**src/rtl/rack_jtag_engine.sv**
```systemverilog
// ============================================================================
// Module   : rack_jtag_engine
// Purpose  : Wishbone-controlled multi-channel JTAG / shift-register engine
// Revision : 1.0
// ============================================================================
`default_nettype none

module rack_jtag_engine #(
    parameter int NMOD     = 2,
    parameter int NGPIO    = 1,
    parameter int MAX_BITS = 32
) (
    input  logic             wb_clk,
    input  logic             wb_rst_n,
    input  logic             wb_cyc_i,
    input  logic             wb_stb_i,
    input  logic             wb_we_i,
    input  logic [3:0]       wb_adr_i,
    input  logic [3:0]       wb_sel_i,
    input  logic [31:0]      wb_dat_i,
    output logic [31:0]      wb_dat_o,
    output logic             wb_ack_o,
    output logic [NMOD-1:0]  sr_clk,
    output logic [NMOD-1:0]  sr_do,
    output logic [NMOD-1:0]  sr_aux_do,
    output logic [NMOD-1:0]  sr_oe,
    input  logic [NMOD-1:0]  sr_di,
    output logic [NGPIO-1:0] gpio_o,
    output logic [NGPIO-1:0] gpio_oe,
    input  logic [NGPIO-1:0] gpio_i
);

    localparam logic [4:0] C_NB_MAX = 5'(MAX_BITS - 1);

    typedef enum logic [1:0] {
        S_IDLE   = 2'd0,
        S_SHIFT  = 2'd1,
        S_FINISH = 2'd2
    } state_t;

    state_t           state_q, state_d;
    logic [1:0]       ph_q, ph_d;
    logic [7:0]       div_cnt_q, div_cnt_d;
    logic [4:0]       bit_cnt_q, bit_cnt_d;
    logic [2:0]       mod_sel_q, mod_sel_d;
    logic             mod_en_q, mod_en_d;
    logic             msb_q, msb_d;
    logic [7:0]       div_q, div_d;
    logic [4:0]       nbm1_q, nbm1_d;
    logic [NGPIO-1:0] gpo_q, gpo_d;
    logic [NGPIO-1:0] gpoe_q, gpoe_d;
    logic [31:0]      tms_q, tms_d;
    logic [31:0]      tdi_q, tdi_d;
    logic [31:0]      sh_tdi_q, sh_tdi_d;
    logic [31:0]      sh_tms_q, sh_tms_d;
    logic [31:0]      cap_q, cap_d;
    logic             clk_q, clk_d;
    logic             do_q, do_d;
    logic             aux_q, aux_d;
    logic             ack_q, ack_d;
    logic [31:0]      dat_q, dat_d;

    logic        w_busy, w_req, w_accept, w_wr, w_tdo, w_phase_end;
    logic [31:0] w_ctrl_word, w_gpio_word, w_cur, w_rdata, w_wdata;
    logic        w_unused;

    function automatic logic [31:0] f_merge(input logic [31:0] old_v,
                                            input logic [31:0] new_v,
                                            input logic [3:0]  sel);
        logic [31:0] r;
        for (int b = 0; b < 4; b++)
            r[8*b +: 8] = sel[b] ? new_v[8*b +: 8] : old_v[8*b +: 8];
        return r;
    endfunction

    assign w_unused    = ^wb_adr_i[1:0];
    assign w_busy      = (state_q != S_IDLE);
    assign w_req       = wb_cyc_i & wb_stb_i & ~ack_q;
    // Writes wait for the sequence to drain; reads are always served.
    assign w_accept    = w_req & (~wb_we_i | ~w_busy);
    assign w_wr        = w_accept & wb_we_i;
    assign w_phase_end = (div_cnt_q == div_q);

    assign w_ctrl_word = {w_busy, 10'd0, nbm1_q, div_q, 2'd0, msb_q, mod_en_q, 1'b0, mod_sel_q};

    always_comb begin
        w_gpio_word                 = '0;
        w_gpio_word[0 +: NGPIO]     = gpo_q;
        w_gpio_word[8 +: NGPIO]     = gpoe_q;
        w_gpio_word[16 +: NGPIO]    = gpio_i;
    end

    always_comb begin
        case (wb_adr_i[3:2])
            2'd0:    w_cur = w_ctrl_word;
            2'd1:    w_cur = w_gpio_word;
            2'd2:    w_cur = tms_q;
            default: w_cur = tdi_q;
        endcase
        w_rdata = (wb_adr_i[3:2] == 2'd3) ? cap_q : w_cur;
        w_wdata = f_merge(w_cur, wb_dat_i, wb_sel_i);
    end

    // Only the selected module sees activity; everything else is parked low.
    always_comb begin
        sr_clk    = '0;
        sr_do     = '0;
        sr_aux_do = '0;
        sr_oe     = '0;
        w_tdo     = 1'b0;
        for (int i = 0; i < NMOD; i++) begin
            if (int'(mod_sel_q) == i) begin
                sr_clk[i]    = mod_en_q & clk_q;
                sr_do[i]     = mod_en_q & do_q;
                sr_aux_do[i] = mod_en_q & aux_q;
                sr_oe[i]     = mod_en_q;
                w_tdo        = sr_di[i];
            end
        end
    end

    always_comb begin
        state_d   = state_q;
        ph_d      = ph_q;
        div_cnt_d = div_cnt_q;
        bit_cnt_d = bit_cnt_q;
        mod_sel_d = mod_sel_q;
        mod_en_d  = mod_en_q;
        msb_d     = msb_q;
        div_d     = div_q;
        nbm1_d    = nbm1_q;
        gpo_d     = gpo_q;
        gpoe_d    = gpoe_q;
        tms_d     = tms_q;
        tdi_d     = tdi_q;
        sh_tdi_d  = sh_tdi_q;
        sh_tms_d  = sh_tms_q;
        cap_d     = cap_q;
        clk_d     = clk_q;
        do_d      = do_q;
        aux_d     = aux_q;
        ack_d     = w_accept;
        dat_d     = (w_accept & ~wb_we_i) ? w_rdata : dat_q;

        if (w_wr) begin
            case (wb_adr_i[3:2])
                2'd0: begin
                    mod_sel_d = w_wdata[2:0];
                    mod_en_d  = w_wdata[4];
                    msb_d     = w_wdata[5];
                    div_d     = w_wdata[15:8];
                    nbm1_d    = (w_wdata[20:16] > C_NB_MAX) ? C_NB_MAX : w_wdata[20:16];
                end
                2'd1: begin
                    gpo_d  = w_wdata[0 +: NGPIO];
                    gpoe_d = w_wdata[8 +: NGPIO];
                end
                2'd2: tms_d = w_wdata;
                default: begin
                    tdi_d     = w_wdata;
                    sh_tdi_d  = w_wdata;
                    sh_tms_d  = tms_q;
                    cap_d     = '0;
                    clk_d     = 1'b0;
                    ph_d      = 2'd0;
                    div_cnt_d = '0;
                    bit_cnt_d = '0;
                    state_d   = S_SHIFT;
                end
            endcase
        end

        case (state_q)
            S_SHIFT: begin
                if (!w_phase_end) begin
                    div_cnt_d = div_cnt_q + 8'd1;
                end else begin
                    div_cnt_d = '0;
                    ph_d      = ph_q + 2'd1;
                    case (ph_q)
                        2'd0: begin
                            do_d  = msb_q ? sh_tdi_q[nbm1_q] : sh_tdi_q[0];
                            aux_d = msb_q ? sh_tms_q[nbm1_q] : sh_tms_q[0];
                            sh_tdi_d = msb_q ? {sh_tdi_q[30:0], 1'b0} : {1'b0, sh_tdi_q[31:1]};
                            sh_tms_d = msb_q ? {sh_tms_q[30:0], 1'b0} : {1'b0, sh_tms_q[31:1]};
                        end
                        2'd1: clk_d = 1'b1;
                        2'd2: ;
                        default: begin
                            if (msb_q) begin
                                cap_d = {cap_q[30:0], w_tdo};
                            end else begin
                                cap_d         = {1'b0, cap_q[31:1]};
                                cap_d[nbm1_q] = w_tdo;
                            end
                            clk_d = 1'b0;
                            if (bit_cnt_q == nbm1_q) state_d = S_FINISH;
                            else                     bit_cnt_d = bit_cnt_q + 5'd1;
                        end
                    endcase
                end
            end
            S_FINISH: begin
                if (w_phase_end) begin
                    div_cnt_d = '0;
                    state_d   = S_IDLE;
                end else begin
                    div_cnt_d = div_cnt_q + 8'd1;
                end
            end
            default: ;
        endcase
    end

    always_ff @(posedge wb_clk or negedge wb_rst_n) begin
        if (!wb_rst_n) begin
            state_q   <= S_IDLE;
            ph_q      <= '0;
            div_cnt_q <= '0;
            bit_cnt_q <= '0;
            mod_sel_q <= '0;
            mod_en_q  <= 1'b0;
            msb_q     <= 1'b0;
            div_q     <= '0;
            nbm1_q    <= '0;
            gpo_q     <= '0;
            gpoe_q    <= '0;
            tms_q     <= '0;
            tdi_q     <= '0;
            sh_tdi_q  <= '0;
            sh_tms_q  <= '0;
            cap_q     <= '0;
            clk_q     <= 1'b0;
            do_q      <= 1'b0;
            aux_q     <= 1'b0;
            ack_q     <= 1'b0;
            dat_q     <= '0;
        end else begin
            state_q   <= state_d;
            ph_q      <= ph_d;
            div_cnt_q <= div_cnt_d;
            bit_cnt_q <= bit_cnt_d;
            mod_sel_q <= mod_sel_d;
            mod_en_q  <= mod_en_d;
            msb_q     <= msb_d;
            div_q     <= div_d;
            nbm1_q    <= nbm1_d;
            gpo_q     <= gpo_d;
            gpoe_q    <= gpoe_d;
            tms_q     <= tms_d;
            tdi_q     <= tdi_d;
            sh_tdi_q  <= sh_tdi_d;
            sh_tms_q  <= sh_tms_d;
            cap_q     <= cap_d;
            clk_q     <= clk_d;
            do_q      <= do_d;
            aux_q     <= aux_d;
            ack_q     <= ack_d;
            dat_q     <= dat_d;
        end
    end

    assign wb_ack_o = ack_q;
    assign wb_dat_o = dat_q;
    assign gpio_o   = gpo_q;
    assign gpio_oe  = gpoe_q;

endmodule

`default_nettype wire

```
**config.mk**
```make
export PLATFORM = asap7
export DESIGN_NAME = rack_jtag_engine
export DESIGN_NICKNAME = d
export VERILOG_FILES = /design/src/rtl/rack_jtag_engine.sv
export SDC_FILE = /design/constraint.sdc
export NUM_CORES = 1
export LEC_CHECK = 0
export BUFFER_PORTS_ARGS = -buffer_cell BUFx4_ASAP7_75t_R
export CAP_MARGIN = 5
export CORE_MARGIN = 2
export CORE_UTILIZATION = 67
export CORNER = BC
export CTS_CLUSTER_SIZE = 24
export DETAILED_ROUTE_END_ITERATION = 8
export PLACE_DENSITY = 0.87
export SYNTH_ARGS = -nofsm -noshare
export SYNTH_HDL_FRONTEND = slang
export SYNTH_SLANG_ARGS = --single-unit
export TNS_END_PERCENT = 30
```
**constraint.sdc**
```tcl
# times in ps, capacitances in fF
create_clock -name wb_clk -period 370 [get_ports wb_clk]
set_input_delay 18.5 -clock wb_clk [delete_from_list [all_inputs] [get_ports wb_clk]]
set_output_delay 18.5 -clock wb_clk [all_outputs]
set_load 1 [all_outputs]
```
==> results of run 1 <==
through the flow:
| step | util (%) | hold WS [ps] | power [mW] | area (um2) |
|---|---|---|---|---|
| finish | 79.72 | 2.058 | 1.731 | 242.5 |
| global placement | 74.69 | 39.13 | 0.9001 | 227.2 |
| floorplan | - | 1.597 | 0.8057 | 220.1 |
| CTS | 79.70 | 1.346 | 1.722 | 242.4 |
| detailed placement | 74.69 | 39.50 | 0.9025 | 227.2 |
| global route | 79.72 | 1.484 | 1.768 | 242.5 |
repair_timing:
item / CTS / global route
endpoints found under the setup margin: 0 / 0
endpoints found under the hold margin: 206 / 1
hold buffers: 111 / 1
setup buffers: 0 / 0
final cells by class:
| type | count | share of cell area, % |
|---|---|---|
| sequential | 233 | 36.42 |
| tap | 128 | 1.539 |
| tie | 233 | 4.202 |
| timing repair buffer | 225 | 8.381 |
| multi-input combinational | 1019 | 42.92 |
| inverter | 201 | 3.631 |
| clock buffer | 47 | 2.904 |
state kept, by name, indices dropped and copies added, names as in the netlist, 2 cells and up:
signal	count
ph_q	2
nbm1_q	5
tdi_q	32
state_q	2
bit_cnt_q	5
sh_tdi_q	32
mod_sel_q	3
wb_dat_o	32
div_cnt_q	8
tms_q	32
div_q	8
sh_tms_q	32
cap_q	32
worst paths after layout:
kind	startpoint	end	slack [ps]	depth (start not counted)
setup / recovery	state_q[0]	tms_q[21]	69	7
hold / removal	wb_rst_n	div_q[0]	2	5
setup reg to reg	state_q[0]	tms_q[21]	69	7
hold reg to reg	wb_dat_o[14]	wb_dat_o[14]	39	1
max in group asynchronous	wb_rst_n	sh_tms_q[20]	307	5
min in group wb_clk	wb_dat_i[11]	tms_q[11]	5	6
tightest hold or removal path: stages:
cell    delay [ps]
BUFx2           10
BUFx2           11
BUFx2           12
BUFx4f          18
BUFx6f          25
layout by cell type (no fill, tap or decap), drive strengths merged, types with 6 or more instances in the layout:
cell type and n:
AND5 7, AO21 222, OA21 91, XNOR2 12, INV 201, OR3 38
BUF 272, OR2 25, OA211 90, DFFASRHQN 233, AOI21 32, AOI22 18
XOR2 6, TIEHI 233, AND2 68, AND3 55, OAI21 44, AND4 7
AOI211 26, NAND2 144, AO221 45, NOR2 67
logic make-up after synthesis:
| logic type | after synthesis | share of synthesized area [%] |
|---|---|---|
| flip-flops | 233 | 42.07 |
| AND/OR/NAND/NOR | 420 | 17.79 |
| other | 1 | 0.02083 |
| AO/OA/AOI/OAI | 581 | 30.35 |
| buffers and inverters | 322 | 8.396 |
| XOR/XNOR | 18 | 1.375 |
layer usage:
metal,up-vias,wire [um]
M5,0,180
M6,0,0
M2,9090,1521
M1,5891,-
M4,166,908
M3,1721,2712
M7,-,0
report_power, final:
part	switching, mW	internal, mW
sequential	0.0132	0.656
clock	0.340	0.473
combinational	0.136	0.112
==> metrics.md, run 1 <==
| Metric | Value |
|---|---|
| Latest clock arrival within the worst-skew pair | `between 70 and 80 ps` |
| Detailed Place HPWL | `roughly 3600 um` |
| Largest net degree at the start of global routing | `85` |
| Share of cells above drive strength 1 | `29.47%` |
| Slew @ Worst Pin | `approximately 170 ps` |
| Hold Violations, Final | `0` |
| CP max FO | `24` |
| Most used cell, CP | `AND3x1` |
| Initial core utilization | `between 60% and 70%` |
| CTS tree | `done` |
| Antenna viol nets, final | `0` |
| Period utilization | `between 80% and 90%` |
| Fin nets | `1,988` |
| Area growth, synth to finish | `15.51%` |
| Syn Inst Count | `1,575` |
| Max_slew headroom | `46.44%` |
| Total Wirelength | `around 5300 um` |
| M3 usage | `between 20% and 30%` |
| Dpl cells | `slightly below 2,000` |
| Detailed Route Iter0 Violations | `556` |
| GR peak layer | `M2` |
| Clk pin slew, worst setup/hold paths | `approximately 13 ps` |
| H-tree depth | `1` |
| Unrepaired setup endpoints after global routing | `false` |
| WL/cell | `2.551 um` |
| Fraction of registers with async set/reset | `100.0%` |
| IO buf count | `between 80 and 90` |
| Clock Skews | `~6.2 ps` |
| Syn Area/Cell | `roughly 0.13 um2` |
| Leading area contributor after synthesis | `DFFASRHQNx1` |
| Place WS | `roughly 89 ps` |
| Number of global-route vias before repair | `around 15,000` |
| Die Area | `roughly 470 um2` |
| Io pins | `91` |
| First drt pass iteration count | `4` |
| Clock tree root driver cell | `BUFx4` |
| Critical path's slowest cell | `NAND2x1` |
| Routed vias | `about 17,000` |
| Synth Flop Type | `DFFASRHQNx1` |
| Synth top area cells | `DFFASRHQNx1 42%, AO21x1 9.2%, NAND2x1 6.0%` |
| Reg area | `88.33 um2` |
| Final setup TNS | `0 ps` |
| Fmax | `~3.3 GHz` |
| Fin crit period | `roughly 300 ps` |
| Worst Slack Setup Final | `just under 70 ps` |
| Crit-path leading delay family | `simple AND/OR/NAND/NOR gates` |
| Peak supply drop | `0.002520 V` |
| Pleak | `139.5 nW` |
| Setup crit end kind | `flip-flop` |
| CP required | `around 430 ps` |
| Footprint of the multi-input gates | `around 100 um2` |
| First-pass GRT wire length | `between 8000 and 9000 um` |
| Clock Sinks | `~230` |
| # setup viols final | `0` |
| Share of the synthesized area in the top cell type | `a little over two fifths` |
| Max-Cap Viols | `0` |
| Grt M2 use | `between 20% and 30%` |
| Slew Viols, Final | `0` |
| Die X | `between 20 and 25 um` |
| Worst Path Class, Setup | `reg2reg` |
| Grt total ovfl | `0` |
| Finished Layout Cells | `roughly 2,100` |
| DRC viols | `0` |
| Buf/Inv on CP | `2` |
| Die Y | `approximately 22 um` |
| Core Region | `about 300 um2` |
| Fill cell count | `~1,400` |
| Ys Warns | `1` |
| Post-synth top cells | `233 x DFFASRHQNx1, 221 x AO21x1, 201 x INVx1` |
| Most frequent cell after synthesis | `DFFASRHQNx1` |
| Status | `finished clean` |
| Via density | `slightly above 8` |
| CP startpoint kind | `flip-flop` |
| Worst min path class | `in2async` |
| Post-Syn Area | `210.0 um2` |
| PwrDens | `about 7100 nW/um2` |
| CP Cell Sequence | `AND3x1, AND3x1, NAND2x1, BUFx6f, NOR2x1, BUFx2, AOI21x1` |
| Final Wtd Congestion | `0.6041` |
| Register area share after synthesis | `42.07%` |
| Yosys cell types | `31` |
| ANT cells | `0` |
| Yosys reg bits | `233` |
| Tot GR Track Use | `about an eighth` |
| Site Rows | `64` |
| M4 Resource Use GR | `under 10%` |
| WP data arrival | `359 ps` |
| Cts bufs inserted | `27` |
| CP peak stage delay | `between 60 and 70 ps` |
| Clock tree buffer depth | `3` |
Power figures use the tool's default switching activity.
==> inputs of run 2 (changes only) <==
CORE_UTILIZATION = 56   (was 67)
PLACE_DENSITY = 0.78   (was 0.87)
clock period = 260 ps   (was 370 ps; I/O delays follow)
==> run 2 against run 1 <==
  * Sequential share of layout area shrank 0.64 points
  * Via count shrank 0.52%
  * Sequential cell count is the same
  * Sequential power grew 42%
  * Total power grew 37%
==> metrics.md, run 2 (synthesis gave the netlist of run 1 again) <==
| Metric | Value |
|---|---|
| R2r worst-path depth | `7 (unchanged)` |
| Share of cells above drive strength 1 | `31.29% (+1.8 points)` |
| Largest net degree at the start of global routing | `96 (+13%)` |
| RR Startpoint | `state_q[1]` |
| Max-Cap Viols | `0 (unchanged)` |
| CTS tree | `done` |
| Sequential power share | `40.2% (+1.5 points)` |
| Max_slew headroom | `24.20% (-22 points)` |
| Clk pin slew, worst setup/hold paths | `12 ps (about the same)` |
| Fmax | `3.984 GHz (+20%)` |
| Clock tree buffer depth | `3 (unchanged)` |
| First drt pass iteration count | `6 (+2)` |
| Flop2flop setup slack | `9 ps (-60 ps)` |
| Final Util | `66.79% (-13 points)` |
| PwrDens | `9615 nW/um2 (+35%)` |
| Latest clock arrival within the worst-skew pair | `77 ps (+3 ps)` |
| CP max FO | `38 (+58%)` |
| Slew Viols, Final | `0 (unchanged)` |
| Final Wtd Congestion | `0.5992 (-0.81%)` |
| M2 Routed Length | `1771 um (+16%)` |
| Pleak | `144.0 nW (+3.2%)` |
| Setup crit end kind | `flip-flop` |
| Psw | `0.6881 mW (+41%)` |
| Reg2Reg Capture Point | `tms_q[23]` |
| Unrepaired setup endpoints after global routing | `false` |
| Sw frac | `28.99% (+0.74 points)` |
| Post_cts resized | `0` |
| Clock Skews | `8.120 ps (+1.890 ps)` |
| Fin crit period | `251.0 ps (-49.82 ps)` |
| Worst Path Class, Setup | `reg2reg` |
| Die Y | `23.36 um (+7.6%)` |
| Clock Sinks | `233 (unchanged)` |
| Die Area | `545.8 um2 (+16%)` |
| Final setup TNS | `0 ps (unchanged)` |
| Slew @ Worst Pin | `242.6 ps (+71.19 ps)` |
| Hold Violations, Final | `0 (unchanged)` |
| Detailed Place HPWL | `3772 um (+4.3%)` |
| CP required | `319 ps (-109 ps)` |
| Cts bufs inserted | `27 (unchanged)` |
| Die X | `23.36 um (+7.6%)` |
| Tot GR Track Use | `11.59% (-1.4 points)` |
| ANT cells | `0 (unchanged)` |
| Io pins | `91 (unchanged)` |
| Via density | `7.797 (-3.6%)` |
| CP startpoint kind | `flip-flop` |
| Worst min path class | `in2reg` |
| Antenna viol nets, final | `0 (unchanged)` |
| H-tree depth | `1 (unchanged)` |
| Peak supply drop | `0.006259 V (+150%)` |
| WL/cell | `2.485 um (-2.6%)` |
| Initial core utilization | `56.81% (-12 points)` |
| Total power draw | `2.373 mW (+37%)` |
| Site Rows | `71 (+11%)` |
| Routed vias | `16,780 (-0.52%)` |
| Pint | `1.685 mW (+36%)` |
| Total Wirelength | `5347 um (+0.47%)` |
| IO buf count | `88 (unchanged)` |
| First-pass GRT wire length | `8135 um (+0.59%)` |
| Clock Power Share | `44.6% (-2.4 points)` |
| Detailed Route Iter0 Violations | `647 (+16%)` |
| Number of global-route vias before repair | `14,790 (-1.6%)` |
| WP data arrival | `310 ps (-48 ps)` |
| Period utilization | `96.55% (+15 points)` |
| Hold EP | `tms_q[3]` |
| # setup viols final | `0 (unchanged)` |
| HP Start | `wb_dat_i[3]` |
| M3 WL | `2657 um (-2.0%)` |
| Most frequent cells in the layout | `233 x DFFASRHQNx1, 233 x TIEHIx1, 221 x AO21x1` |
| Clock tree root driver cell | `BUFx4` |
| Core Region | `369.6 um2 (+21%)` |
| DRC viols | `0 (unchanged)` |
| Fin nets | `2,044 (+2.8%)` |
| Hold Crit Depth | `5` |
| Grt total ovfl | `0 (unchanged)` |
| Area growth, synth to finish | `17.57%` |
| Status | `finished clean` |
| M4 WL | `752 um (-17%)` |
| Comb pwr share | `15.2% (+0.9 points)` |
run 2: repair_timing:
item / 4_1_cts / 5_1_grt
setup buffers: 0 / 0
hold buffers: 141 / 0
hold endpoints to repair: 272 / 0
run 2: metal layers:
layer	GRT usage (%)	part of all wire, %	up-vias
M6	0	0	0
M3	24.00	50	1494
M5	2.165	3.1	0
M7	0	0	-
M4	2.429	14	144
M2	27.87	33	9143
M1	-	-	5999
run 2: worst max-delay path by stage:
stage                             from            to  slack (ps)  cells past startpoint
after global routing        state_q[0]   sh_tms_q[9]           7                      6
final                       state_q[1]     tms_q[23]           9                      7
after global placement        div_q[4]  bit_cnt_q[4]          20                      6
after detailed placement      div_q[4]  bit_cnt_q[4]          18                      6
after floorplan           div_cnt_q[1]  bit_cnt_q[4]          12                      7
after CTS                   state_q[0]   sh_tms_q[5]          15                      6
run 2: worst max-delay path, cell delays in order, from the launching register on:
cell and delay (ps):
DFFASRHQNx1 56, AND3x1 31, AND3x1 36, NAND2x1 17, BUFx6f 23, NOR2x1 18
BUFx2 19, AOI21x1 10
run 2: per-stage QoR:
stage | setup WS (ps) | hold slack, ps | cell area [um2] | std cells
final | 8.964 | 3.716 | 246.8 | 2152
after global placement | 19.96 | 24.66 | 230.4 | 1968
after floorplan | 11.82 | -3.904 | 220.1 | 1807
after detailed placement | 17.78 | 23.72 | 230.4 | 1968
after global routing | 6.977 | 0.2523 | 246.8 | 2152
after CTS | 14.92 | 0.2650 | 246.8 | 2152
run 2: area by class of cell:
cell class                      count  area, um2
Clock inverter                      1    0.07290
Fill cell                        1837      122.7
Clock buffer                       42      6.109
Sequential cell                   233      88.33
Multi-Input combinational cell   1019      104.1
Timing Repair Buffer              281      25.11
Inverter                          201      8.806
Tap cell                          142      4.141
Tie cell                          233      10.19
run 2: power by group through the flow:
stage                     Clock, mW  Sequential [mW]  Combinational (mW)
after CTS                      1.06            0.954               0.359
final                          1.06            0.953               0.361
after detailed placement          0            0.974               0.313
after floorplan                   0            0.971               0.175
after global placement            0            0.973               0.310
after global routing           1.11            0.954               0.379
==> inputs of run 3 (changes only) <==
CORE_ASPECT_RATIO = 1.2   (was default)
PLACE_DENSITY = 0.79   (was 0.78)
==> run 3 against run 2 <==
  * Clock power increased by 10%
  * Clock skew down 1.6 ps
  * Highest routed layer unchanged
  * Sequential power hardly changed
  * Critical path type unchanged
  * Final area rose by 0.94%
  * Total power increased by 4.9%
  * Non-clock buffer count grew 16
  * Via count up 0.41%
==> metrics.md, run 3 (synthesis gave the netlist of run 1 again) <==
| Metric | Value |
|---|---|
| Clock tree root driver cell | `BUFx4` |
| First-pass GRT wire length | `8380 um (+3.0%)` |
| Slew @ Worst Pin | `177.1 ps (-65.51 ps)` |
| Psw | `0.7000 mW (+1.7%)` |
| Sw frac | `28.12% (-0.87 points)` |
| Setup crit end kind | `flip-flop` |
| CP max FO | `5 (-87%)` |
| Clock Sinks | `233 (unchanged)` |
| Antenna viol nets, final | `0 (unchanged)` |
| Final Wtd Congestion | `0.6007 (+0.25%)` |
| ANT cells | `0 (unchanged)` |
| Post_cts resized | `0 (unchanged)` |
| Total Wirelength | `5537 um (+3.6%)` |
| CP peak stage delay | `51 ps (-5 ps)` |
| CTS tree | `done` |
| Fmax | `3.958 GHz (-0.63%)` |
| Worst Slack Setup Final | `7.364 ps (-1.600 ps)` |
| Number of global-route vias before repair | `15,121 (+2.2%)` |
| Die Area | `546.4 um2 (+0.12%)` |
| CP startpoint kind | `flip-flop` |
| Worst min path class | `in2reg` |
| H-tree depth | `1 (unchanged)` |
| Hold Violations, Final | `0 (unchanged)` |
| Share of cells above drive strength 1 | `31.90% (+0.61 points)` |
| Die X | `21.68 um (-7.2%)` |
| Max_slew headroom | `44.67% (+20 points)` |
| CP Cell Sequence | `XOR2x2, OR4x1, OR5x1, OR5x2, OA211x2, AO21x2` |
| Core Region | `366.0 um2 (-0.97%)` |
| Area growth, synth to finish | `18.67%` |
| Critical path's slowest cell | `DFFASRHQNx1` |
| Routed vias | `16,849 (+0.41%)` |
| Fin crit period | `252.6 ps (+1.600 ps)` |
| Final Util | `68.08% (+1.3 points)` |
| Pleak | `145.8 nW (+1.2%)` |
| Unrepaired setup endpoints after global routing | `false` |
| WP data arrival | `322 ps (+11 ps)` |
| Clock Power Share | `47.0% (+2.4 points)` |
| Status | `finished clean` |
| Place WS | `14.54 ps (-3.240 ps)` |
| Clock tree buffer depth | `3 (unchanged)` |
| Most frequent cells in the layout | `233 x DFFASRHQNx1, 233 x TIEHIx1, 221 x AO21x1` |
| R2r worst-path depth | `6 (-1)` |
| Pint | `1.789 mW (+6.2%)` |
| Detailed Route Iter0 Violations | `540 (-17%)` |
| Max-Cap Viols | `0 (unchanged)` |
| First drt pass iteration count | `4 (-2)` |
| WL/cell | `2.538 um (+2.1%)` |
| Fin nets | `2,060 (+0.78%)` |
| Peak supply drop | `0.003449 V (-45%)` |
| Worst Path Class, Setup | `reg2reg` |
| Fill cell count | `1,882 (+2.4%)` |
| Site Rows | `77 (+8.5%)` |
| Cts bufs inserted | `27 (unchanged)` |
| Via density | `7.722 (-0.97%)` |
| Comb pwr share | `14.7% (-0.5 points)` |
| Die Y | `25.21 um (+7.9%)` |
| Final setup TNS | `0 ps (unchanged)` |
| Largest net degree at the start of global routing | `84 (-13%)` |
| # setup viols final | `0 (unchanged)` |
| Clk pin slew, worst setup/hold paths | `13 ps (about the same)` |
| Grt total ovfl | `0 (unchanged)` |
| Latest clock arrival within the worst-skew pair | `76 ps (about the same)` |
| IO buf count | `88 (unchanged)` |
| Sequential power share | `38.3% (-1.9 points)` |
| CP required | `329 ps (+10 ps)` |
| PwrDens | `9992 nW/um2 (+3.9%)` |
| Io pins | `91 (unchanged)` |
| Clock Skews | `6.562 ps (-1.558 ps)` |
| Hold Crit Depth | `4 (-1)` |
| Slew Viols, Final | `0 (unchanged)` |
| Period utilization | `97.17% (+0.62 points)` |
| Tot GR Track Use | `11.75% (+0.16 points)` |
| DRC viols | `0 (unchanged)` |
| Initial core utilization | `57.37% (+0.55 points)` |
| Detailed Place HPWL | `3883 um (+3.0%)` |
[run 3: changes by cell type in the layout (fill, tap and decap cells not counted), sizes merged]
| cell | delta |
|---|---|
| BUF | +19 |
| INV | -1 |
[run 3: stage by stage]
step / hold WS, ps / power (mW) / cells / cell area, um2
finish: 1.393 / 2.490 / 2182 / 249.2
global route: 0.4693 / 2.555 / 2182 / 249.2
CTS: 0.1606 / 2.484 / 2179 / 248.9
detailed placement: 27.92 / 1.290 / 1987 / 231.2
global placement: 30.12 / 1.287 / 1987 / 231.2
floorplan: -3.904 / 1.147 / 1807 / 220.1
[run 3: area by class of cell]
| cell class | count | area [um2] | area share (%) |
|---|---|---|---|
| Clock buffer | 45 | 7.057 | 2.832 |
| Inverter | 201 | 8.806 | 3.534 |
| Multi-Input combinational cell | 1019 | 104.1 | 41.78 |
| Sequential cell | 233 | 88.33 | 35.45 |
| Tap cell | 154 | 4.491 | 1.802 |
| Tie cell | 233 | 10.19 | 4.090 |
| Timing Repair Buffer | 297 | 26.20 | 10.52 |
[run 3: power groups by stage]
| stage | clock [mW] | combinational, mW | sequential, mW |
|---|---|---|---|
| finish | 1.17 | 0.366 | 0.953 |
| global route | 1.22 | 0.384 | 0.954 |
| CTS | 1.17 | 0.364 | 0.954 |
| detailed placement | 0 | 0.315 | 0.974 |
| global placement | 0 | 0.313 | 0.973 |
| floorplan | 0 | 0.175 | 0.971 |
[run 3: layer usage]
metal	vias to the layer above	routed length (um)	part of all wire [%]	track usage, %
M7	-	0	0	0
M6	0	0	0	0
M5	0	169	3.1	2.590
M4	119	749	14	2.974
M3	1420	2890	52	25.67
M2	9276	1727	31	25.75
M1	6034	-	-	-
[run 3: final timing paths]
| kind | endpoint | start | slack, ps |
|---|---|---|---|
| setup / recovery | bit_cnt_q[4] | div_q[1] | 7 |
| hold / removal | sh_tdi_q[22] | wb_sel_i[2] | 1 |
| setup reg to reg | bit_cnt_q[4] | div_q[1] | 7 |
| hold reg to reg | wb_dat_o[12] | wb_dat_o[12] | 40 |
| max in group asynchronous | tdi_q[20] | wb_rst_n | 182 |
| min in group asynchronous | tms_q[18] | wb_rst_n | 5 |
[run 3: repair_timing]
item                                   in CTS  in global routing
setup buffers                               0                  0
hold buffers                              147                  3
endpoints found under the hold margin     208                  4
[run 3: worst max-delay path: cells and delay by family (launching register included)]
family / cells / cell delay [ps]
AND/OR/NAND/NOR: 3 / 121
XOR/XNOR: 1 / 28
AO/OA/AOI/OAI: 2 / 44
flip-flops: 1 / 51
